This design was run with modified .lib files in place of the original ASAP7 PDK's. Gate delays, capacitances and power were changed (see the excerpt below), so these are not the results of the original ASAP7. The PDK's .lef, .gds and wire RC files are unchanged.

$ cat src/rtl/store_buffer.sv
// Write-buffering store buffer: queues core writes, drains them to memory, and serves reads.
// Optional read forwarding from buffered entries is enabled by defining STORE_BUFFER_FORWARD_EN.
module store_buffer #(
   parameter int DEPTH = 4
) (
   input  logic        clk,
   input  logic        rst_n,
   input  logic        rd_en_i,
   input  logic        wr_en_i,
   input  logic [31:0] addr_i,
   input  logic [31:0] data_i,
   output logic [31:0] data_o,
   output logic        ack_o,
   output logic        mem_rd_en_o,
   output logic        mem_wr_en_o,
   output logic [31:0] mem_addr_o,
   output logic [31:0] mem_data_o,
   input  logic [31:0] mem_data_i,
   input  logic        mem_ack_i
);

   localparam int PTR_W = (DEPTH > 1) ? $clog2(DEPTH) : 1;
   localparam int CNT_W = PTR_W + 1;

   typedef enum logic [1:0] {
      IDLE  = 2'd0,
      DRAIN = 2'd1,
      READ  = 2'd2
   } state_t;

   logic [31:0]      addr_q_r [DEPTH];
   logic [31:0]      data_q_r [DEPTH];
   logic [PTR_W-1:0] wr_ptr_r;
   logic [PTR_W-1:0] rd_ptr_r;
   logic [CNT_W-1:0] count_r;
   state_t           state_r;
   state_t           state_nx_s;

   logic             full_s;
   logic             empty_s;
   logic             push_s;
   logic             pop_s;
   logic             rd_pend_s;
   logic             rd_issue_ok_s;
   logic             fwd_s;
   logic [31:0]      fwd_data_s;

   logic             ack_nx_s;
   logic [31:0]      data_nx_s;
   logic             mem_rd_en_nx_s;
   logic             mem_wr_en_nx_s;
   logic [31:0]      mem_addr_nx_s;
   logic [31:0]      mem_data_nx_s;

   assign full_s    = (count_r == CNT_W'(DEPTH));
   assign empty_s   = (count_r == CNT_W'(0));
   assign pop_s     = (state_r == DRAIN) && mem_ack_i;
   // A slot popped this cycle may be refilled in the same cycle, so a full buffer never stalls a drain ack.
   assign push_s    = wr_en_i && !ack_o && (state_r != READ) && (!full_s || pop_s);
   assign rd_pend_s = rd_en_i && !wr_en_i && !ack_o;

`ifdef STORE_BUFFER_FORWARD_EN
   logic             hit_s;
   logic [PTR_W-1:0] idx_s;

   // Scan oldest to youngest so the last match wins (youngest data).
   always_comb begin
      hit_s      = 1'b0;
      fwd_data_s = 32'h0000_0000;
      idx_s      = rd_ptr_r;
      for (int i = 0; i < DEPTH; i++) begin
         idx_s = rd_ptr_r + PTR_W'(i);
         if ((CNT_W'(i) < count_r) && (addr_q_r[idx_s] == addr_i)) begin
            hit_s      = 1'b1;
            fwd_data_s = data_q_r[idx_s];
         end else begin
            hit_s      = hit_s;
            fwd_data_s = fwd_data_s;
         end
      end
   end

   assign fwd_s         = rd_pend_s && hit_s && (state_r != READ);
   assign rd_issue_ok_s = !hit_s;
`else
   assign fwd_s         = 1'b0;
   assign fwd_data_s    = 32'h0000_0000;
   assign rd_issue_ok_s = empty_s;
`endif

   // Buffer storage: write the tail entry on push.
   always_ff @(posedge clk or negedge rst_n) begin
      if (!rst_n) begin
         for (int i = 0; i < DEPTH; i++) begin
            addr_q_r[i] <= 32'h0000_0000;
            data_q_r[i] <= 32'h0000_0000;
         end
      end else if (push_s) begin
         addr_q_r[wr_ptr_r] <= addr_i;
         data_q_r[wr_ptr_r] <= data_i;
      end
   end

   // Pointers and occupancy count; pointers wrap naturally since DEPTH is a power of two.
   always_ff @(posedge clk or negedge rst_n) begin
      if (!rst_n) begin
         wr_ptr_r <= PTR_W'(0);
         rd_ptr_r <= PTR_W'(0);
         count_r  <= CNT_W'(0);
      end else begin
         if (push_s) begin
            wr_ptr_r <= wr_ptr_r + PTR_W'(1);
         end
         if (pop_s) begin
            rd_ptr_r <= rd_ptr_r + PTR_W'(1);
         end
         case ({push_s, pop_s})
            2'b10:   count_r <= count_r + CNT_W'(1);
            2'b01:   count_r <= count_r - CNT_W'(1);
            default: count_r <= count_r;
         endcase
      end
   end

   // FSM state register.
   always_ff @(posedge clk or negedge rst_n) begin
      if (!rst_n) begin
         state_r <= IDLE;
      end else begin
         state_r <= state_nx_s;
      end
   end

   // FSM next state: pending reads take priority over starting another drain.
   always_comb begin
      state_nx_s = state_r;
      case (state_r)
         IDLE: begin
            if (rd_pend_s && rd_issue_ok_s) begin
               state_nx_s = READ;
            end else if (!empty_s) begin
               state_nx_s = DRAIN;
            end else begin
               state_nx_s = IDLE;
            end
         end
         DRAIN: begin
            if (mem_ack_i) begin
               state_nx_s = IDLE;
            end else begin
               state_nx_s = DRAIN;
            end
         end
         READ: begin
            if (mem_ack_i) begin
               state_nx_s = IDLE;
            end else begin
               state_nx_s = READ;
            end
         end
         default: state_nx_s = IDLE;
      endcase
   end

   // FSM outputs, computed from the next state so the registered memory port matches the state.
   always_comb begin
      mem_rd_en_nx_s = 1'b0;
      mem_wr_en_nx_s = 1'b0;
      mem_addr_nx_s  = 32'h0000_0000;
      mem_data_nx_s  = 32'h0000_0000;
      case (state_nx_s)
         DRAIN: begin
            mem_wr_en_nx_s = 1'b1;
            mem_addr_nx_s  = addr_q_r[rd_ptr_r];
            mem_data_nx_s  = data_q_r[rd_ptr_r];
         end
         READ: begin
            mem_rd_en_nx_s = 1'b1;
            mem_addr_nx_s  = addr_i;
         end
         IDLE: begin
            mem_rd_en_nx_s = 1'b0;
            mem_wr_en_nx_s = 1'b0;
         end
         default: begin
            mem_rd_en_nx_s = 1'b0;
            mem_wr_en_nx_s = 1'b0;
         end
      endcase

      ack_nx_s = push_s || fwd_s || ((state_r == READ) && mem_ack_i);
      if ((state_r == READ) && mem_ack_i) begin
         data_nx_s = mem_data_i;
      end else if (fwd_s) begin
         data_nx_s = fwd_data_s;
      end else begin
         data_nx_s = data_o;
      end
   end

   // Registered core and memory-side outputs.
   always_ff @(posedge clk or negedge rst_n) begin
      if (!rst_n) begin
         ack_o       <= 1'b0;
         data_o      <= 32'h0000_0000;
         mem_rd_en_o <= 1'b0;
         mem_wr_en_o <= 1'b0;
         mem_addr_o  <= 32'h0000_0000;
         mem_data_o  <= 32'h0000_0000;
      end else begin
         ack_o       <= ack_nx_s;
         data_o      <= data_nx_s;
         mem_rd_en_o <= mem_rd_en_nx_s;
         mem_wr_en_o <= mem_wr_en_nx_s;
         mem_addr_o  <= mem_addr_nx_s;
         mem_data_o  <= mem_data_nx_s;
      end
   end

endmodule

$ cat config.mk
export PLATFORM = asap7
export DESIGN_NAME = store_buffer
export DESIGN_NICKNAME = d
export VERILOG_FILES = /design/src/rtl/store_buffer.sv
export SDC_FILE = /design/constraint.sdc
export NUM_CORES = 1
export LEC_CHECK = 0
export ABC_AREA = 1
export BUFFER_PORTS_ARGS = -buffer_cell BUFx2_ASAP7_75t_R
export CAP_MARGIN = 15
export CORE_ASPECT_RATIO = 1.75
export CORE_MARGIN = 2
export CORE_UTILIZATION = 45
export CORNER = WC
export CTS_CLUSTER_DIAMETER = 25
export DETAILED_ROUTE_END_ITERATION = 8
export GPL_TIMING_DRIVEN = 1
export PLACE_DENSITY = 0.72
export SYNTH_ARGS = -nofsm -noshare
export SYNTH_HDL_FRONTEND = slang
export SYNTH_SLANG_ARGS = --single-unit
export WC_NLDM_LIB_FILES = /design/modified/asap7sc7p5t_AO_RVT_SS_nldm_211120.lib /design/modified/asap7sc7p5t_INVBUF_RVT_SS_nldm_220122.lib /design/modified/asap7sc7p5t_OA_RVT_SS_nldm_211120.lib /design/modified/asap7sc7p5t_SIMPLE_RVT_SS_nldm_211120.lib /design/modified/asap7sc7p5t_SEQ_RVT_SS_nldm_220123.lib
$ cat constraint.sdc
# times in ps, capacitances in fF
create_clock -name clk -period 820 [get_ports clk]
set_clock_uncertainty 20 [all_clocks]
set_input_delay 82 -clock clk [delete_from_list [all_inputs] [get_ports clk]]
set_output_delay 82 -clock clk [all_outputs]
set_load 5 [all_outputs]
$ cat asap7_excerpts/config.mk
# Excerpt of asap7/config.mk
# A value set with ?= is a default, which the design's own settings replace.
export DONT_USE_CELLS          = *x1p*_ASAP7* *xp*_ASAP7*
export DONT_USE_CELLS          += SDF* ICG*
export MIN_ROUTING_LAYER       ?= M2
export MIN_CLK_ROUTING_LAYER   ?= M4
export MAX_ROUTING_LAYER       ?= M7
$ cat asap7_excerpts/tech.lef
# Excerpt of asap7/lef/asap7_tech_1x_201209.lef
LAYER M1
  TYPE ROUTING ;
  DIRECTION VERTICAL ;
  PITCH 0.036 ;
  WIDTH 0.018 ;
END M1
LAYER M2
  TYPE ROUTING ;
  DIRECTION HORIZONTAL ;
  WIDTH 0.018 ;
  PITCH 0.045 0.036 ;
END M2
LAYER M3
  TYPE ROUTING ;
  DIRECTION VERTICAL ;
  PITCH 0.036 ;
  WIDTH 0.018 ;
END M3
LAYER M4
  TYPE ROUTING ;
  DIRECTION HORIZONTAL ;
  PITCH 0.048 ;
  WIDTH 0.024 ;
END M4
LAYER M5
  TYPE ROUTING ;
  DIRECTION VERTICAL ;
  PITCH 0.048 ;
  WIDTH 0.024 ;
END M5
LAYER M6
  TYPE ROUTING ;
  DIRECTION HORIZONTAL ;
  PITCH 0.064 ;
  WIDTH 0.032 ;
END M6
LAYER M7
  TYPE ROUTING ;
  DIRECTION VERTICAL ;
  PITCH 0.064 ;
  WIDTH 0.032 ;
  TYPE ROUTING ;
  DIRECTION VERTICAL ;
END M7
# Excerpt of asap7/lef/asap7sc7p5t_28_R_1x_220121a.lef
SITE asap7sc7p5t
  CLASS CORE ;
  SIZE 0.054 BY 0.270 ;
END asap7sc7p5t
$ cat asap7_excerpts/setRC.tcl
# Excerpt of asap7/setRC.tcl
# kohm/um and fF/um, for estimates until the routed wires are extracted.
set_layer_rc -layer M2 -resistance 4.62311E-02 -capacitance 1.84542E-01
set_layer_rc -layer M3 -resistance 3.63251E-02 -capacitance 1.53955E-01
set_layer_rc -layer M4 -resistance 2.03083E-02 -capacitance 1.89434E-01
set_layer_rc -layer M5 -resistance 1.93005E-02 -capacitance 1.71593E-01
set_layer_rc -layer M6 -resistance 1.18619E-02 -capacitance 1.76146E-01
set_layer_rc -layer M7 -resistance 1.25311E-02 -capacitance 1.47030E-01
set_wire_rc -signal -resistance 3.23151E-02 -capacitance 1.73323E-01
set_wire_rc -clock -resistance 5.13971E-02 -capacitance 1.44549E-01
$ cat asap7_excerpts/modified/cells.lib
/* modified .lib (not the original values) */
/* An excerpt, not the whole library; the values are the modified ones that the flow read. It holds,
   for a selection of cell families, the type with the most total area after synthesis of the first
   run. It also covers part of the worst setup path after synthesis of the first run. Delay tables
   are given for some arcs of that path, cut to the rows and columns near its slews and loads. Where
   several tables fit an arc's edges, the slowest sets its delay; tables that set no delay on this
   path are left out. The other tables are samples, cut to their first index points. Units and
   nominal conditions, the same in each file, are given once. Everything else is left out. */
/* /design/modified/asap7sc7p5t_AO_RVT_SS_nldm_211120.lib (modified) */
library (asap7sc7p5t_AO_RVT_SS_nldm_211120) {
  delay_model : table_lookup;
  capacitive_load_unit (1,ff);
  leakage_power_unit : "1pW";
  time_unit : "1ps";
  voltage_unit : "1V";
  nom_voltage : 0.63;
  lu_table_template (delay_template_7x7_x1) {
    variable_1 : input_net_transition;
    variable_2 : total_output_net_capacitance;
  }
  power_lut_template (power_template_7x7_x1) {
    variable_1 : input_transition_time;
    variable_2 : total_output_net_capacitance;
  }
  cell (AOI21x1_ASAP7_75t_R) {
    area : 0.11664;
    leakage_power () {
      value : 2568.45;
    }
    pin (Y) {
      direction : output;
      function : "(!A1 * !B) + (!A2 * !B)";
      timing () {
        related_pin : "A2";
        timing_sense : negative_unate;
        timing_type : combinational;
        cell_rise (delay_template_7x7_x1) {
          index_1 ("20, 40");
          index_2 ("0.36, 0.72");
          values ( \
            "19.3803, 22.2101", \
            "23.5543, 26.9537" \
          );
        }
      }
      internal_power () {
        related_pin : "B";
        when : "(!A1 * !A2)";
        rise_power (power_template_7x7_x1) {
          index_1 ("5, 10");
          index_2 ("0.36, 0.72, 1.44");
          values ( \
            "0.234763, 0.237638, 0.240434", \
            "0.230717, 0.232241, 0.236198" \
          );
        }
      }
    }
    pin (A1) {
      direction : input;
      capacitance : 0.864738;
    }
    pin (A2) {
      direction : input;
      capacitance : 0.743696;
    }
    pin (B) {
      direction : input;
      capacitance : 0.895734;
    }
  }
}
/* /design/modified/asap7sc7p5t_INVBUF_RVT_SS_nldm_220122.lib (modified) */
library (asap7sc7p5t_INVBUF_RVT_SS_nldm_211120) {
  lu_table_template (delay_template_7x7_x1) {
    variable_1 : input_net_transition;
    variable_2 : total_output_net_capacitance;
  }
  cell (BUFx12f_ASAP7_75t_R) {
    area : 0.26244;
    pin (Y) {
      direction : output;
      function : "A";
      timing () {
        related_pin : "A";
        timing_sense : positive_unate;
        timing_type : combinational;
        cell_fall (delay_template_7x7_x1) {
          index_1 ("10, 20, 40, 80");
          index_2 ("5.76, 11.52, 23.04, 46.08");
          values ( \
            "41.5627, 47.2195, 56.7832, 73.4481", \
            "47.3667, 53.0404, 62.5002, 79.2006", \
            "58.5255, 64.3294, 73.8494, 90.5814", \
            "74.7639, 80.8793, 90.8614, 107.902" \
          );
        }
      }
    }
    pin (A) {
      direction : input;
      capacitance : 2.26282;
    }
  }
  cell (BUFx2_ASAP7_75t_R) {
    area : 0.0729;
    leakage_power () {
      value : 4658.17;
    }
    pin (Y) {
      direction : output;
      function : "A";
    }
    pin (A) {
      direction : input;
      capacitance : 0.52676;
    }
  }
  cell (INVx1_ASAP7_75t_R) {
    area : 0.04374;
    leakage_power () {
      value : 1117.31;
    }
    pin (Y) {
      direction : output;
      function : "!A";
    }
    pin (A) {
      direction : input;
      capacitance : 0.457225;
    }
  }
  cell (INVx5_ASAP7_75t_R) {
    area : 0.10206;
    pin (Y) {
      direction : output;
      function : "!A";
      timing () {
        related_pin : "A";
        timing_sense : negative_unate;
        timing_type : combinational;
        cell_rise (delay_template_7x7_x1) {
          index_1 ("40, 80, 160");
          index_2 ("5.76, 11.52, 23.04");
          values ( \
            "35.4356, 48.8379, 70.98", \
            "46.9454, 65.9115, 93.3266", \
            "62.3115, 88.4246, 126.873" \
          );
        }
      }
    }
    pin (A) {
      direction : input;
      capacitance : 2.13125;
    }
  }
}
/* /design/modified/asap7sc7p5t_OA_RVT_SS_nldm_211120.lib (modified) */
library (asap7sc7p5t_OA_RVT_SS_nldm_211120) {
  lu_table_template (delay_template_7x7_x1) {
    variable_1 : input_net_transition;
    variable_2 : total_output_net_capacitance;
  }
  cell (OA21x2_ASAP7_75t_R) {
    area : 0.10206;
    pin (Y) {
      direction : output;
      function : "(A1 * B) + (A2 * B)";
      timing () {
        related_pin : "B";
        timing_sense : positive_unate;
        timing_type : combinational;
        when : "(A1 * !A2)";
        cell_rise (delay_template_7x7_x1) {
          index_1 ("10, 20, 40");
          index_2 ("1.44, 2.88");
          values ( \
            "45.5022, 53.5402", \
            "48.9808, 57.0342", \
            "55.8606, 63.9093" \
          );
        }
      }
    }
    pin (A1) {
      direction : input;
      capacitance : 0.405274;
    }
    pin (A2) {
      direction : input;
      capacitance : 0.42891;
    }
    pin (B) {
      direction : input;
      capacitance : 0.41997;
    }
  }
  cell (OAI22x1_ASAP7_75t_R) {
    area : 0.1458;
    leakage_power () {
      value : 4697.8;
    }
    pin (Y) {
      direction : output;
      function : "(!A1 * !A2) + (!B1 * !B2)";
    }
    pin (A1) {
      direction : input;
      capacitance : 0.779235;
    }
    pin (A2) {
      direction : input;
      capacitance : 0.888584;
    }
    pin (B1) {
      direction : input;
      capacitance : 0.711137;
    }
    pin (B2) {
      direction : input;
      capacitance : 0.820391;
    }
  }
}
/* /design/modified/asap7sc7p5t_SIMPLE_RVT_SS_nldm_211120.lib (modified) */
library (asap7sc7p5t_SIMPLE_RVT_SS_nldm_211120) {
  lu_table_template (delay_template_7x7_x1) {
    variable_1 : input_net_transition;
    variable_2 : total_output_net_capacitance;
  }
  power_lut_template (power_template_7x7_x1) {
    variable_1 : input_transition_time;
    variable_2 : total_output_net_capacitance;
  }
  cell (AND3x1_ASAP7_75t_R) {
    area : 0.08748;
    leakage_power () {
      value : 3543.33;
    }
    pin (Y) {
      direction : output;
      function : "(A * B * C)";
      timing () {
        related_pin : "A";
        timing_sense : positive_unate;
        timing_type : combinational;
        cell_rise (delay_template_7x7_x1) {
          index_1 ("5, 10");
          index_2 ("0.72, 1.44, 2.88");
          values ( \
            "28.4794, 33.6603, 42.6482", \
            "29.5544, 34.7047, 43.7184" \
          );
        }
      }
      internal_power () {
        related_pin : "C";
        rise_power (power_template_7x7_x1) {
          index_1 ("5, 10");
          index_2 ("0.72, 1.44, 2.88");
          values ( \
            "0.133272, 0.138225, 0.143317", \
            "0.130092, 0.134934, 0.140021" \
          );
        }
      }
    }
    pin (A) {
      direction : input;
      capacitance : 0.433448;
    }
    pin (B) {
      direction : input;
      capacitance : 0.403795;
    }
    pin (C) {
      direction : input;
      capacitance : 0.403171;
    }
  }
  cell (NAND2x1_ASAP7_75t_R) {
    area : 0.08748;
    leakage_power () {
      value : 1478.86;
    }
    pin (Y) {
      direction : output;
      function : "(!A) + (!B)";
    }
    pin (A) {
      direction : input;
      capacitance : 0.980393;
    }
    pin (B) {
      direction : input;
      capacitance : 0.979911;
    }
  }
  cell (NAND2x2_ASAP7_75t_R) {
    area : 0.1458;
    pin (Y) {
      direction : output;
      function : "(!A) + (!B)";
      timing () {
        related_pin : "B";
        timing_sense : negative_unate;
        timing_type : combinational;
        cell_fall (delay_template_7x7_x1) {
          index_1 ("20, 40, 80");
          index_2 ("1.44, 2.88");
          values ( \
            "17.8619, 22.5733", \
            "22.9509, 29.4915", \
            "29.396, 38.4393" \
          );
        }
      }
    }
    pin (A) {
      direction : input;
      capacitance : 1.89869;
    }
    pin (B) {
      direction : input;
      capacitance : 2.02561;
    }
  }
  cell (NOR2x1_ASAP7_75t_R) {
    area : 0.08748;
    leakage_power () {
      value : 2082.9;
    }
    pin (Y) {
      direction : output;
      function : "(!A * !B)";
    }
    pin (A) {
      direction : input;
      capacitance : 0.874391;
    }
    pin (B) {
      direction : input;
      capacitance : 0.888758;
    }
  }
  cell (NOR2x2_ASAP7_75t_R) {
    area : 0.1458;
    pin (Y) {
      direction : output;
      function : "(!A * !B)";
      timing () {
        related_pin : "B";
        timing_sense : negative_unate;
        timing_type : combinational;
        cell_rise (delay_template_7x7_x1) {
          index_1 ("40, 80");
          index_2 ("1.44, 2.88, 5.76");
          values ( \
            "23.6467, 30.8676, 42.3452", \
            "29.254, 38.9685, 54.3859" \
          );
        }
      }
    }
    pin (A) {
      direction : input;
      capacitance : 1.68342;
    }
    pin (B) {
      direction : input;
      capacitance : 1.79231;
    }
  }
  cell (TIEHIx1_ASAP7_75t_R) {
    area : 0.04374;
    leakage_power () {
      value : 1.39936;
    }
    pin (H) {
      direction : output;
      function : "1";
    }
  }
  cell (XOR2x2_ASAP7_75t_R) {
    area : 0.16038;
    leakage_power () {
      value : 4805.63;
    }
    pin (Y) {
      direction : output;
      function : "(A * !B) + (!A * B)";
      timing () {
        related_pin : "A";
        timing_sense : positive_unate;
        timing_type : combinational;
        when : "!B";
        cell_rise (delay_template_7x7_x1) {
          index_1 ("5, 10");
          index_2 ("1.44, 2.88");
          values ( \
            "52.1585, 61.7992", \
            "54.4584, 64.0785" \
          );
        }
      }
    }
    pin (A) {
      direction : input;
      capacitance : 0.711694;
    }
    pin (B) {
      direction : input;
      capacitance : 0.756971;
    }
  }
}
/* /design/modified/asap7sc7p5t_SEQ_RVT_SS_nldm_220123.lib (modified) */
library (asap7sc7p5t_SEQ_RVT_SS_nldm_220123) {
  lu_table_template (delay_template_7x7) {
    variable_1 : input_net_transition;
    variable_2 : total_output_net_capacitance;
  }
  power_lut_template (passive_power_template_7x1) {
    variable_1 : input_transition_time;
  }
  cell (DFFASRHQNx1_ASAP7_75t_R) {
    area : 0.37908;
    leakage_power () {
      value : 4685.14;
    }
    pin (QN) {
      direction : output;
      function : "IQN";
      timing () {
        related_pin : "CLK";
        timing_sense : non_unate;
        timing_type : rising_edge;
        cell_fall (delay_template_7x7) {
          index_1 ("5, 10");
          index_2 ("1.44, 2.88");
          values ( \
            "129.166, 149.607", \
            "131.834, 152.28" \
          );
        }
      }
    }
    pin (CLK) {
      direction : input;
      capacitance : 0.48606;
      internal_power () {
        when : "(!D * !RESETN * !SETN * !QN)";
        rise_power (passive_power_template_7x1) {
          index_1 ("5, 10, 20");
          values ( \
            "0.326893, 0.324472, 0.320637" \
          );
        }
      }
    }
    pin (D) {
      direction : input;
      capacitance : 0.591148;
    }
    pin (RESETN) {
      direction : input;
      capacitance : 0.788508;
    }
    pin (SETN) {
      direction : input;
      capacitance : 1.14958;
    }
    ff (IQN,IQNN) {
      clear : "!SETN";
      clocked_on : "CLK";
      next_state : "!D";
      preset : "!RESETN";
    }
  }
}
The following results are with the modified .lib, not the original.
* Yosys cells after proc, flatten, opt, wreduce, memory -nomap -nowiden
Cells that the tools add are included.
Word-level totals: bits in registers 364, input bits 101, logic and storage cells 73
Operators by class: mux-type cells 21, bitwise gates (word level) 2, reductions and logical operators 17, eq/ne operators 8, $add $sub $neg 4, order comparisons 3
Operator list (count):
- $bwmux 128 | 2
- $mux 32 | 7
- $bmux 32 s2 | 2
- $demux 32 s2 | 1
- $pmux 32 s2 | 1
- $logic_and 1x1->1 | 9
- $eq 2x1->1 const B | 3
- $eq 2x2->1 const B | 3
- $ge 3x3->1 const B | 2
- $not 2->3 | 2
- $pmux 2 s3 | 1
- $pmux 3 s2 | 1
- $add 2x1->2 const B | 2
- $mux 1 | 4
- $mux 2 | 2
- $add 3x1->3 const B | 1
- $eq 3x3->1 const B | 1
- $logic_not 1->1 | 3
- $logic_not 3->1 | 1
- $lt 3x1->1 const B | 1
- $sub 3x1->3 const B | 1
- $logic_not 2->1 | 1
- $logic_or 1x1->1 | 2
- $ne 2x2->1 const B | 1
- $reduce_bool 2->1 | 1

* Logic depth before layout (Yosys ltp)
Gate-level depths: netlist of the first run.
depth in word-level cells 8, depth in mapped cells 9, gate-level depth less buffers 7

* Worst setup path before layout of the first run
Ideal clock, no wire load.
path type register to register, start point reg state_r[0], end point reg addr_q_r[0] (netlist bit), required time 742.4 ps, path slack 184.2 ps, arrival 558.3 ps, stages on the path, launching flop included 10, setup time 57.6 ps, clock period less this slack 635.8 ps, cells stage by stage DFFASRHQNx1 > INVx5 > NOR2x2 > NOR2x2 > OA21x2 > BUFx12f > NAND2x2 > BUFx12f > BUFx12f > AOI21x1
On the way: cells in the longest elaborated chain, start to end 4, elaborated cells between the ends (all ways) 6
Ends and longest elaborated chain:
- start, declared | RTL line 36 | state_t state_r;
- start signal, assigned | RTL line 130 | state_r <= state_nx_s;
- $eq 2x1->1 | RTL line 57 | assign pop_s = (state_r == DRAIN) && mem_ack_i;
- $logic_and 1x1->1 | RTL line 57
- $logic_or 1x1->1 | RTL line 59 | assign push_s = wr_en_i && !ack_o && (state_r != READ) && (!full_s || pop_s);
- $logic_and 1x1->1 * | RTL line 59
- end signal, assigned by index | RTL line 99 | addr_q_r[wr_ptr_r] <= addr_i;
- end, declared | RTL line 31 | logic [31:0] addr_q_r [DEPTH];
Every way passes the cells marked *; elsewhere a longest branch is shown, timed or not. A chain may end at the register's enable or synchronous reset.

* Final worst setup path of the first run
start point reg count_r[2], end point reg addr_q_r[1] (netlist bit)
On the way: cells in the longest elaborated chain, start to end 4
Ends and longest elaborated chain:
- start, declared | RTL line 35 | logic [CNT_W-1:0] count_r;
- start signal, assigned | RTL line 118 | 2'b10: count_r <= count_r + CNT_W'(1);
- start signal, assigned | RTL line 119 | 2'b01: count_r <= count_r - CNT_W'(1);
- start signal, assigned | RTL line 120 | default: count_r <= count_r;
- $eq 3x3->1 | RTL line 55 | assign full_s = (count_r == CNT_W'(DEPTH));
- $logic_not 1->1 | RTL line 59
- $logic_or 1x1->1 | RTL line 59
- $logic_and 1x1->1 | RTL line 59
No other way between the ends.

* The excerpt's cells in the synthesized netlist of the first run
Cells by type:
- DFFASRHQNx1 | count 362, area 137.227 um^2
- AOI21x1 | count 353, area 41.174 um^2
- AND3x1 | count 262, area 22.920 um^2
- BUFx2 | count 111, area 8.092 um^2
- INVx1 | count 176, area 7.698 um^2
- NAND2x1 | count 68, area 5.949 um^2
- OAI22x1 | count 32, area 4.666 um^2
- NOR2x1 | count 40, area 3.499 um^2
- BUFx12f | count 9, area 2.362 um^2
- XOR2x2 | count 4, area 0.642 um^2
- NAND2x2 | count 4, area 0.583 um^2
- NOR2x2 | count 2, area 0.292 um^2
- OA21x2 | count 2, area 0.204 um^2
- INVx5 | count 1, area 0.102 um^2
- TIEHIx1 | count 1, area 0.044 um^2
- other types (10) | count 227, area 22.803 um^2
- total | count 1654, area 258.256 um^2

* Slew, load and delay along the worst setup path after synthesis of the first run
Ideal clock, no wire load.
Launch: path type register to register, clock arrival at the launching flip-flop 0.0 ps
Arcs:
- DFFASRHQNx1 | arc CLK -> QN, transitions rise -> fall, slew at the input 0.0 ps, output load 2.87 fF, cell delay 146.8 ps
- INVx5 | arc A -> Y, transitions fall -> rise, slew at the input 86.4 ps, output load 7.63 fF, cell delay 54.5 ps
- NOR2x2 | arc B -> Y, transitions rise -> fall, slew at the input 66.6 ps, output load 3.11 fF, cell delay 37.6 ps
- NOR2x2 | arc B -> Y, transitions fall -> rise, slew at the input 49.0 ps, output load 1.23 fF, cell delay 23.8 ps
- OA21x2 | arc B -> Y, transitions rise -> rise, slew at the input 30.4 ps, output load 2.79 fF, cell delay 60.1 ps
- BUFx12f | arc A -> Y, transitions rise -> rise, slew at the input 40.1 ps, output load 14.74 fF, cell delay 63.3 ps
- NAND2x2 | arc B -> Y, transitions rise -> fall, slew at the input 41.7 ps, output load 2.79 fF, cell delay 29.5 ps
- BUFx12f | arc A -> Y, transitions fall -> fall, slew at the input 33.0 ps, output load 15.02 fF, cell delay 63.3 ps
- BUFx12f | arc A -> Y, transitions fall -> fall, slew at the input 34.8 ps, output load 7.42 fF, cell delay 57.3 ps
- AOI21x1 | arc A2 -> Y, transitions fall -> rise, slew at the input 24.1 ps, output load 0.59 fF, cell delay 22.1 ps
End of the path: arrival 558.3 ps, required time 742.4 ps, path slack 184.2 ps

The following results are with the modified .lib, not the original.
==> impl.org, run 1 <==
** Status
- Run status :: finished clean

** STA
- For the pin with the worst max-slew slack, the measured transition is 269 ps.
- Final-report hold violation count :: 0
- On the final layout, the worst hold slack is approximately 3.6 ps.
- Setup violations remaining at the end of the flow were counted as 0.
- Summed over all failing endpoints, the final setup total negative slack is 0 ps.
- The clock period could shrink to 774 ps.
- Final-report max-slew violation count :: 0
- Share of the cycle needed by the critical path after routing :: 94.4%
- Max Clk Rate :: 1.29 GHz
- Setup repair after global routing left no endpoint under its margin.
- Headroom to the max-slew limit came out at 16.0%.

** Setup path
- Top cell family by delay on the critical path :: buffers and inverters
- For this run, the slowest stage of the critical path takes 158 ps.
- CP arrival :: 923 ps
- The setup check on the worst reg-to-reg path leaves a slack of 46 ps.
- Of all nets on the critical path, the largest fanout is 134.
- The largest individual stage delay along the critical path comes from the cell DFFASRHQNx1_ASAP7_75t_R.
- Sum of buffers and inverters on the critical path :: 3
- STA classifies the critical path endpoint as a register.
- The worst register-to-register path begins at count_r[2].
- The critical path goes through INVx1, NAND2x1, OA21x2, BUFx10, BUFx24, AND3x1, AOI21x1.
- Required time at the endpoint of the critical path :: 969 ps
- Start-to-end type of the worst setup path :: register to register
- Counting cells, the worst reg-to-reg path comes to 7.
- STA classifies the critical path startpoint as a register.
- The endpoint identified for the worst register-to-register timing path is addr_q_r[1].

** Worst hold path
- Terminating pin of the worst hold path :: addr_q_r[38]
- In this run the most critical hold path is launched from addr_i[6].
- The tightest min-delay check is of the input pin to register type.
- Number of cells traversed by the worst hold path :: 6

** Clock network
- Buffers added to address setup during post-CTS repair amount to 0.
- CTS tree :: built
- For the worst-skew pair, the clock arrives at the later sink with an insertion delay of 232 ps.
- CTS placed an instance of BUFx8_ASAP7_75t_R at the clock tree root.
- The clock net in this run drives a total of approximately 360 sinks.
- Clock tree synthesis inserted a total of 19 buffers.
- CTS built an H-tree with a depth of 1.
- Maximum clock insertion buffer count :: 3
- Clock slew at reported path FFs :: 49 ps

** Finish
- Number of nets at the end of the flow :: around 2.6k
- Measured on the finished design, the core utilization comes to a little under three fifths.
- Share of cells above drive strength 1 :: 25.1%
- Count of filler cells inserted in the layout :: about 2.9k
- After the flow finishes, the layout carries non-filler instances totaling 2,714.
- 0 antenna diodes ended up in the layout.
- The area growth from synthesis to layout is 23.8%.

** Floorplanning
- Chip height :: 35.7 um
- After floorplanning, the core was sized to cover 565 um^2.
- Effective utilization at floorplan :: 45.7%
- Die area :: between 700 and 800 um^2
- Number of placed I/O pins :: 200
- The die is 22.1 um wide.
- Standard-cell row count :: 116

** Synthesis
- In the synthesized netlist the dominant register cell turns out to be DFFASRHQNx1_ASAP7_75t_R.
- In the post-synthesis netlist, the biggest area contributors are DFFASRHQNx1_ASAP7_75t_R 53%, AOI21x1_ASAP7_75t_R 16%, AND3x1_ASAP7_75t_R 8.9%.
- Dividing the synthesized area by the synthesized cell count gives approximately 0.16 um^2.
- Area share of the largest cell type after synthesis :: 53.1%
- Number of instances in the synthesized netlist :: roughly 1.7k
- The share of the Yosys chip area taken by registers is between 50% and 60%.
- Among all cell types in the netlist, the one instantiated most often is DFFASRHQNx1_ASAP7_75t_R.
- For this run, the number of Yosys warnings is 1.
- Top post-synthesis cells by count :: 362 x DFFASRHQNx1_ASAP7_75t_R, 353 x AOI21x1_ASAP7_75t_R, 262 x AND3x1_ASAP7_75t_R
- Of all flip-flops after synthesis, the portion carrying an async set or reset was 100%.
- Summed over all instances, the cell type with the most area after synthesis is DFFASRHQNx1_ASAP7_75t_R.
- After synthesis, the netlist uses 25 different library cells.
- In this run, synthesis produced a sequential element count of 362.
- The mapped netlist covers 258 um^2.

** Routing
- After detailed routing, the number of vias per cell comes to a little over 7.
- Number of remaining DRC errors :: 0
- After detailed routing, the average wire length per cell comes to 2.32 um.
- Pre-Repair DR Iteration Count :: 4
- Total wire length :: 6310 um
- In this run the remaining antenna-violating nets after routing total 0.
- Violation count after the first detailed-routing iteration :: around 440
- Overall via count from detail_route :: 19.1k

** Place
- Routability-driven placement finished with a final weighted congestion of 0.544.
- Counting tap cells, the placed design contains a total of roughly 2.3k instances.
- Estimated wirelength of the detail-placed design :: 3840 um
- Buffers placed on the I/O ports in this run total between 150 and 200.

** Global route
- Global routing consumed, over all layers together, 9.48% of the routing resources.
- Total congestion overflow :: 0
- The first global-routing pass estimated approximately 10000 um of wire.
- Maximum number of pins on one net before global-route repair :: 144
- The number of global-route vias before repair was between 15k and 20k.

** Flow run
- MaxCap Viol Count :: 0

** Pwr
- IR analysis of the VDD net gives a maximum drop of between 3000 and 4000 uV.
- Power spread over the standard cell area amounts to between 7000 and 8000 mW/mm^2.
- Leakage component of the power :: 4980 nW
flip-flops by register name, summed over array words and instances (netlist names), 2 cells and up:
| name | flops |
|---|---|
| mem_data_o | 32 |
| addr_q_r | 128 |
| data_q_r | 128 |
| count_r | 3 |
| wr_ptr_r | 2 |
| rd_ptr_r | 2 |
| mem_addr_o | 32 |
| data_o | 32 |
worst reg2reg max path, stage by stage, from the launching register on:
cell and delay (ps):
DFFASRHQNx1_ASAP7_75t_R 158, INVx1_ASAP7_75t_R 66, NAND2x1_ASAP7_75t_R 37, OA21x2_ASAP7_75t_R 100
BUFx10_ASAP7_75t_R 103, BUFx24_ASAP7_75t_R 94, AND3x1_ASAP7_75t_R 112, AOI21x1_ASAP7_75t_R 22
what timing repair did:
action	4_1_cts	5_1_grt
hold buffers	334	1
endpoints found under the hold margin	379	2
setup endpoints to repair	0	66
cell usage in the layout (no fill, tap or decap), types with 3 or more instances in the layout:
cell type / instances
AOI21x1_ASAP7_75t_R: 353
NAND2x1_ASAP7_75t_R: 68
BUFx3_ASAP7_75t_R: 6
DFFASRHQNx1_ASAP7_75t_R: 362
NOR2x1_ASAP7_75t_R: 40
TIEHIx1_ASAP7_75t_R: 362
XOR2x2_ASAP7_75t_R: 4
AND2x2_ASAP7_75t_R: 6
AOI22x1_ASAP7_75t_R: 33
INVx1_ASAP7_75t_R: 180
BUFx10_ASAP7_75t_R: 4
BUFx5_ASAP7_75t_R: 10
INVx3_ASAP7_75t_R: 4
AO21x1_ASAP7_75t_R: 162
OAI22x1_ASAP7_75t_R: 32
BUFx16f_ASAP7_75t_R: 16
BUFx4f_ASAP7_75t_R: 4
NAND2x2_ASAP7_75t_R: 4
BUFx6f_ASAP7_75t_R: 15
BUFx2_ASAP7_75t_R: 535
BUFx8_ASAP7_75t_R: 5
AND3x1_ASAP7_75t_R: 262
OAI21x1_ASAP7_75t_R: 3
through the flow:
step                      setup slack, ps  total power, mW  area [um^2]
after floorplan                       184             2.02          274
after global placement                105             2.19          288
after detailed placement             97.4             2.21          288
after CTS                            88.7             2.55          319
after global routing                 34.1             2.62          320
final                                45.8             2.55          320
cell type report:
| class | instances | area (um^2) | share of cell area [%] |
|---|---|---|---|
| clock inverters | 11 | 1.04 | 0.324 |
| tie cells | 362 | 15.8 | 4.95 |
| well taps | 232 | 6.77 | 2.12 |
| flip-flops and latches | 362 | 137 | 42.9 |
| clock buffers | 23 | 6.12 | 1.92 |
| inverters | 177 | 7.86 | 2.46 |
| repair buffers | 574 | 44.9 | 14.0 |
| multi-input cells | 973 | 100 | 31.3 |
logic make-up (layout without fill, tap and decap cells):
family / Yosys count / after routing / synth area share, %
compound gates: 585 / 585 / 25.3
simple gates: 384 / 384 / 13.2
flops: 362 / 362 / 53.1
buf+inv: 318 / 785 / 8.13
xor+xnor: 4 / 4 / 0.248
other cells: 1 / 362 / 0.0169
how the worst max path moves through the flow:
stage               start           to  slack, ps  cells after the start
2_1_floorplan  state_r[0]  addr_q_r[0]        184                      9
3_3_place_gp   state_r[0]  wr_ptr_r[0]        105                      6
3_5_place_dp   state_r[0]  wr_ptr_r[0]         97                      6
4_1_cts        state_r[0]  wr_ptr_r[0]         89                      6
5_1_grt        count_r[2]  addr_q_r[1]         34                      7
6_report       count_r[2]  addr_q_r[1]         46                      7
per-layer routing:
layer / wire length (um) / vias to the layer above / GRT usage [%]
M1: - / 6837 / -
M2: 2060 / 10914 / 20.7
M3: 3460 / 1263 / 21.7
M4: 622 / 133 / 1.58
M5: 164 / 0 / 1.66
M6: 0 / 0 / 0
M7: 0 / - / 0
power breakdown:
part           internal (mW)  total, mW  switching (mW)
Sequential              1.07       1.19           0.119
Combinational          0.495       1.05           0.548
Clock                  0.161      0.308           0.147
Total                   1.73       2.55           0.813
(Power assumes the default switching activity.)
==> inputs of run 2 (changes only) <==
==> constraint.sdc (replaced) <==
# times in ps, capacitances in fF
create_clock -name clk -period 820 [get_ports clk]
set_clock_uncertainty 20 [all_clocks]
set_input_delay 164 -clock clk [delete_from_list [all_inputs] [get_ports clk]]
set_output_delay 164 -clock clk [all_outputs]
set_load 5 [all_outputs]
The following results are with the modified .lib, not the original.
==> run 2 against run 1 <==
Against the previous run:
- core utilization decreased by 2.7 points
- clock-buffer cell count decreased by 1
- critical path depth unchanged
- register-to-register slack improved by 35 ps
- maximum frequency increased by 4.7%
- die area unchanged
- setup slack improved by 35 ps
- final area decreased by 4.8%
- critical endpoint is now data_q_r[29]
==> impl.org, run 2 (synthesis gave the netlist of run 1 again) <==
** STA
- Setup violators final :: 0 (unchanged)
- The setup slack of the critical path after layout is 80.6 ps (+34.8 ps).
- Final hold slack :: 9.29 ps (+5.71 ps)
- Setup repair after global routing left no endpoint under its margin.
- Share of the cycle needed by the critical path after routing :: 90.2% (-4.2 points)
- Relative max-transition margin :: 14.8% (-1.2 points)
- The count of pins over their slew limit is 0 (unchanged).
- Shortest clock period the worst path allows after layout :: 739 ps (-34.8 ps)
- Max Clk Rate :: 1.35 GHz (+4.7%)
- The slew at the pin with the worst max-slew slack was 273 ps (+3.82 ps).
- Final-report hold violation count :: 0 (unchanged)
- Total negative slack :: 0 ps (unchanged)

** Pwr
- Int Power :: 1.70 mW (-1.9%)
- The worst-case vdd ir drop came to 3460 uV (+5.4%).
- Switching part of the total :: 32.1% (+0.17 points)
- Overall power consumption :: 2.50 mW (-1.7%)
- Clock power share :: 12.2% (about the same)
- Part of the power in registers :: 47.7% (+0.9 points)
- The standby leakage power came to 4430 nW (-11%).
- The power density over cell area was 8230 mW/mm^2 (+3.3%).
- The combinational power share is 40.1% (-1.0 points).
- Sw Pwr :: 804 uW (-1.2%)

** Floorplanning
- Floorplan Core Area :: 565 um^2 (unchanged)
- The floorplan die height is 35.7 um (unchanged).
- The starting density of the core is 45.7% (unchanged).
- The die width came to 22.1 um (unchanged).
- Standard-cell row count :: 116 (unchanged)
- The number of placed I/O pins was 200 (unchanged).
- Die area :: 789 um^2 (unchanged)

** Setup path
- Sequence of cells on the critical path :: INVx5, NOR2x2, NOR2x2, OA21x2, BUFx5, AND3x1, AOI21x1
- Top cell by count, worst path :: NOR2x2_ASAP7_75t_R
- The delay contributed by the slowest stage of the critical path came to 190 ps (+32 ps).
- Broken down by cell family, the worst path's largest delay share belongs to buffers and inverters.
- STA classifies the critical path startpoint as a register.
- Start-to-end type of the worst setup path :: register to register
- The maximum fanout count along the critical path came to 67 (-50%).
- The buffering stage count on the worst path with inverters included came to 2 (-1).
- Required time at the endpoint of the critical path :: 1002 ps (+34 ps)
- The slowest stage of the critical path is the BUFx5_ASAP7_75t_R cell.
- Endpoint kind of the worst setup timing path :: register
- CP arrival :: 922 ps (about the same)

** Clock network
- The total CTS buffers was 19 (unchanged).
- Number of buffers inserted by post-CTS setup repair :: 0 (unchanged)
- Root Buffer :: BUFx8_ASAP7_75t_R
- CTS tree :: built
- The number of H-tree branching levels was 1 (unchanged).
- The clock transition at the register clock pins on the worst setup and hold paths after CTS is 51 ps (+2 ps).
- Maximum clock insertion buffer count :: 3 (unchanged)
- The clock latency of the later-clocked register in the worst-skew pair was 229 ps (-3 ps).
- The number of clock sinks was 362 (unchanged).

** Finish
- The top cell types in the final layout, fill and taps aside, are 362 x DFFASRHQNx1_ASAP7_75t_R, 362 x TIEHIx1_ASAP7_75t_R, 353 x AOI21x1_ASAP7_75t_R.
- Count of filler cells inserted in the layout :: 2,897 (+0.98%)
- FF+latch area :: 137 um^2 (unchanged)
- The largest registers in the layout are addr_q_r x128, data_q_r x128.
- Number of nets at the end of the flow :: 2,364 (-8.0%)
- Layout overhead on the synthesized area :: 17.8%
- The non-filler instance count after layout was 2,507 (-7.6%).
- Multi-input gate area in the final layout :: 100 um^2 (unchanged)
- Share of cells above drive strength 1 :: 18.4% (-6.8 points)
- Diodes inserted :: 0 (unchanged)

** Routing
- Routed wirelength normalized by instance count :: 2.44 um (+5.1%)
- Overall via count from detail_route :: 18.0k (-6.1%)
- Pre-Repair DR Iteration Count :: 4 (unchanged)
- The number of violations reported at the end of detailed-routing iteration 0 was 394 (-10%).
- The M3 wirelength from detailed routing is 3350 um (-3.0%).
- The wire length reported by the detailed router was 6120 um (-2.9%).
- Residual antenna-violating net count after detailed routing :: 0 (unchanged)
- The post-route M2 wirelength was 2030 um (-1.8%).
- The M4 wire length was 592 um (-4.8%).
- Number of remaining DRC errors :: 0 (unchanged)
- The detail-routed via count per cell came to 7.18 (+1.7%).

** Global route
- The number of global-route vias before repair was 17.0k (-4.9%).
- Total track usage :: 9.22% (-0.26 points)
- The largest net degree at the start of global routing came to 82 (-43%).
- The remaining global-route overflow was 0 (unchanged).
- Global-route wire length before repair :: 9500 um (-3.7%)

** Place
- The placer congestion estimate was 0.561 (+3.2%).
- The placed instance count is 2,344 (unchanged).
- The post-placement worst setup slack came to 84.1 ps (-13.3 ps).
- I/O Buffers :: 199 (unchanged)
- Estimated wirelength of the detail-placed design :: 3840 um (about the same)

** Status
- The flow ran to the end, and the final reports show no timing, DRC or antenna violations.

** Worst hold path
- Tightest Hold Check Type :: input pin to register

** Flow run
- MaxCap Viol Count :: 0 (unchanged)
run 2: cell types whose count changed in the layout (fill, tap and decap cells not counted), sizes merged:
cell,before,now
BUF,597,390
run 2: layer usage:
layer	part of all wire (%)	up-vias	global-route usage [%]
M7	0	-	0
M6	0	0	0
M5	2.5	0	1.57
M4	9.7	126	1.59
M3	55	1183	21.1
M2	33	10255	20.2
M1	-	6424	-
run 2: worst paths after layout:
path | cells past startpoint | from | end | slack (ps)
max | 7 | state_r[0] | data_q_r[29] | 81
min | 4 | addr_i[8] | addr_q_r[72] | 9
max reg2reg | 7 | state_r[0] | data_q_r[29] | 81
min reg2reg | 1 | data_q_r[43] | data_q_r[43] | 92
max in group asynchronous | 3 | rst_n | mem_data_o[18] | 609
min in group asynchronous | 3 | rst_n | addr_q_r[73] | 44
run 2: metrics by stage:
step	util, %	area (um^2)
final	53.9	304
after global routing	53.9	304
after CTS	53.8	304
after detailed placement	50.9	288
after global placement	50.9	288
after floorplan	-	274
run 2: worst reg2reg max path: cells and delay by family (launching register included):
family / cells / stage delay (ps)
AND/OR/NAND/NOR: 3 / 153
flip-flops: 1 / 172
AO/OA/AOI/OAI: 2 / 133
buffers and inverters: 2 / 237
run 2: power by group through the flow:
stage,registers (mW),clock network [mW],logic [mW]
floorplan,1.20,0,0.827
global placement,1.21,0,0.985
detailed placement,1.22,0,0.995
CTS,1.19,0.307,1.01
global route,1.21,0.319,1.05
finish,1.19,0.304,1.00
run 2: repair_timing:
action / in CTS / in global routing
endpoints found under the hold margin: 256 / 9
hold buffers: 124 / 6
setup endpoints to repair: 0 / 0
run 2: area by class of cell:
type	instances	share of cell area [%]
Sequential cell	362	45.1
Multi-Input combinational cell	973	32.9
Timing Repair Buffer	368	9.72
Tie cell	362	5.20
Inverter	177	2.58
Tap cell	232	2.22
Clock buffer	22	1.97
Clock inverter	11	0.326
==> inputs of run 3 (changes only) <==
CORE_UTILIZATION = 60   (was 45)
PLACE_DENSITY = 0.89   (was 0.72)
The following results are with the modified .lib, not the original.
==> run 3 against run 2 <==
Against the previous run:
- clock-buffer cell count down 2
- clock power barely moved
- register-to-register slack got worse by 3 ps
- power about the same
- largest power group unchanged
- critical endpoint is now addr_q_r[35]
==> impl.org, run 3 (synthesis gave the netlist of run 1 again) <==
** STA
- The setup slack of the critical path after layout came to 78.1 ps (-2.54 ps).
- Final-report hold violation count :: 0 (unchanged)
- Relative max-transition margin :: 8.67% (-6.2 points)
- The maximum clock frequency came to 1.35 GHz (-0.34%).
- The slew at the pin with the worst max-slew slack came to 292 ps (+19.7 ps).
- Share of the cycle needed by the critical path after routing :: 90.5% (+0.31 points)
- Final-report max-slew violation count :: 0 (unchanged)
- The count of endpoints failing setup in the final report came to 0 (unchanged).
- The shortest clock period the worst path allows after layout was 742 ps (+2.54 ps).
- Setup repair after global routing left no endpoint under its margin.
- The post-route worst hold slack came to 4.18 ps (-5.11 ps).
- Total negative slack :: 0 ps (unchanged)

** Routing
- The detail-routed via count per cell came to 7.39 (+3.0%).
- The number of optimization iterations in the first detailed-route pass was 4 (unchanged).
- Total wire length :: 5870 um (-4.1%)
- Routed wirelength normalized by instance count :: 2.37 um (-2.9%)
- Number of remaining DRC errors :: 0 (unchanged)
- Violation count after the first detailed-routing iteration :: 518 (+31%)
- Overall via count from detail_route :: 18.3k (+1.6%)
- The remaining number of nets flagged by the antenna check after routing is 0 (unchanged).

** Finish
- Most frequent cells in the layout :: 362 x DFFASRHQNx1_ASAP7_75t_R, 362 x TIEHIx1_ASAP7_75t_R, 353 x AOI21x1_ASAP7_75t_R
- Diodes inserted :: 0 (unchanged)
- From synthesis to final layout, the design area changed by 17.5%.
- Multi-input gate area in the final layout :: 100 um^2 (unchanged)
- The number of nets in the final layout came to 2,362 (-0.085%).
- The non-filler instance count after layout came to 2,475 (-1.3%).
- Count of filler cells inserted in the layout :: 2,017 (-30%)
- Share of cells above drive strength 1 :: 18.4% (about the same)
- Largest registers :: addr_q_r x128, data_q_r x128
- The utilization after layout is 71.3% (+17 points).
- Layout Cell Area excl Fill :: 303 um^2 (-0.30%)
- The sequential cell area is 137 um^2 (unchanged).

** Floorplanning
- The count of standard-cell rows was 101 (-13%).
- The die width was 19.7 um (-11%).
- Chip height :: 31.4 um (-12%)
- Floorplan Core Area :: 426 um^2 (-25%)
- Number of placed I/O pins :: 200 (unchanged)
- Die area :: 619 um^2 (-22%)
- The starting density of the core is 60.7% (+15 points).

** Place
- Post-Place Cells :: 2,316 (-1.2%)
- The placer congestion estimate was 0.563 (+0.34%).
- The post-placement worst setup slack is 76.4 ps (-7.71 ps).
- Instance area at placement :: 287 um^2 (-0.33%)
- The quantity of I/O buffers inserted on ports is 199 (unchanged).
- Estimated wirelength of the detail-placed design :: 3740 um (-2.8%)

** Pwr
- The standby leakage power was 4410 nW (-0.41%).
- The overall power of the completed layout came to 2.50 mW (about the same).
- The power density over cell area is 8250 mW/mm^2 (+0.25%).
- The worst-case vdd ir drop is 5080 uV (+46%).

** Setup path
- The critical path is of the register to register type.
- Peak fanout along the critical path :: 81 (+21%)
- CP max stage delay :: 171 ps (-19 ps)
- STA classifies the critical path startpoint as a register.
- The worst setup path is captured at a register.
- On the critical path, the stage with the largest delay is an instance of DFFASRHQNx1_ASAP7_75t_R.
- The data required time of the critical path was 1002 ps (about the same).
- The critical path data arrival time came to 924 ps (+3 ps).
- The signal on the critical path passes through INVx5, NOR2x2, NOR2x2, OA21x2, BUFx6f, BUFx6f, AND3x1, AOI21x1.

** Clock network
- Number of levels the H-tree was split into :: 1 (unchanged)
- Root Buffer :: BUFx8_ASAP7_75t_R
- CTS buffer count :: 19 (unchanged)
- The clock transition at the register clock pins on the worst setup and hold paths after CTS is 46 ps (-5 ps).
- TritonCTS built the clock tree.
- Maximum clock insertion buffer count :: 3 (unchanged)
- Number of buffers inserted by post-CTS setup repair :: 0 (unchanged)
- Cts-stage hold buffer count :: 123 (-0.81%)
- The number of clock sinks came to 362 (unchanged).
- The clock latency of the later-clocked register in the worst-skew pair was 227 ps (-2 ps).

** Global route
- The largest net degree at the start of global routing is 129 (+57%).
- Number of global-route vias before repair :: 16.8k (-1.1%)
- The overall routing resource usage came to 11.2% (+1.9 points).
- Global-route wire length before repair :: 9270 um (-2.4%)
- Total congestion overflow :: 0 (unchanged)

** Worst hold path
- In this run the worst hold path is classified as input pin to register.

** Status
- Run status :: finished clean

** Flow run
- The count of max-cap constraint violations came to 0 (unchanged).
==> run 3: changes by cell type in the layout (fill, tap and decap cells not counted), sizes merged <==
cell / previous run / this run
BUF: 390 / 386
CKINVDC: 1 / 2
INV: 187 / 188
==> run 3: where the power goes <==
group          switching (mW)  leakage (nW)  internal [mW]  total, mW
sequential              0.122          1130           1.07       1.20
clock                   0.149           340          0.157      0.307
combinational           0.537          2940          0.460       1.00
total                   0.808          4410           1.69       2.50
==> run 3: worst paths after layout <==
| path | start | to | slack [ps] | depth (start not counted) |
|---|---|---|---|---|
| setup reg to reg | state_r[0] | addr_q_r[35] | 78 | 8 |
| setup / recovery | state_r[0] | addr_q_r[35] | 78 | 8 |
| max in group asynchronous | rst_n | addr_q_r[26] | 616 | 3 |
| hold / removal | data_i[12] | data_q_r[76] | 4 | 4 |
| min in group asynchronous | rst_n | data_q_r[127] | 42 | 3 |
| hold reg to reg | data_q_r[46] | data_q_r[46] | 93 | 1 |
==> run 3: cell type report <==
cell class / instances / area share [%]
tap: 202 / 1.94
multi-input combinational: 973 / 33.0
tie: 362 / 5.22
clock inverter: 13 / 0.514
sequential: 362 / 45.2
timing repair buffer: 366 / 9.63
inverter: 177 / 2.59
clock buffer: 20 / 1.90
==> run 3: routing by layer <==
| layer | routed length (um) | vias to the layer above | global-route usage (%) |
|---|---|---|---|
| M3 | 3180 | 1638 | 25.0 |
| M7 | 0 | - | 0 |
| M5 | 124 | 0 | 1.74 |
| M2 | 1740 | 10103 | 25.3 |
| M6 | 0 | 0 | 0 |
| M4 | 819 | 122 | 2.00 |
| M1 | - | 6420 | - |
==> run 3: worst max-delay path: cells and delay by family (launching register included) <==
family | cells | cell delay, ps
buffers and inverters | 3 | 252
AOI/OAI and AO/OA | 2 | 116
DFF | 1 | 171
and+or+nand+nor | 3 | 127
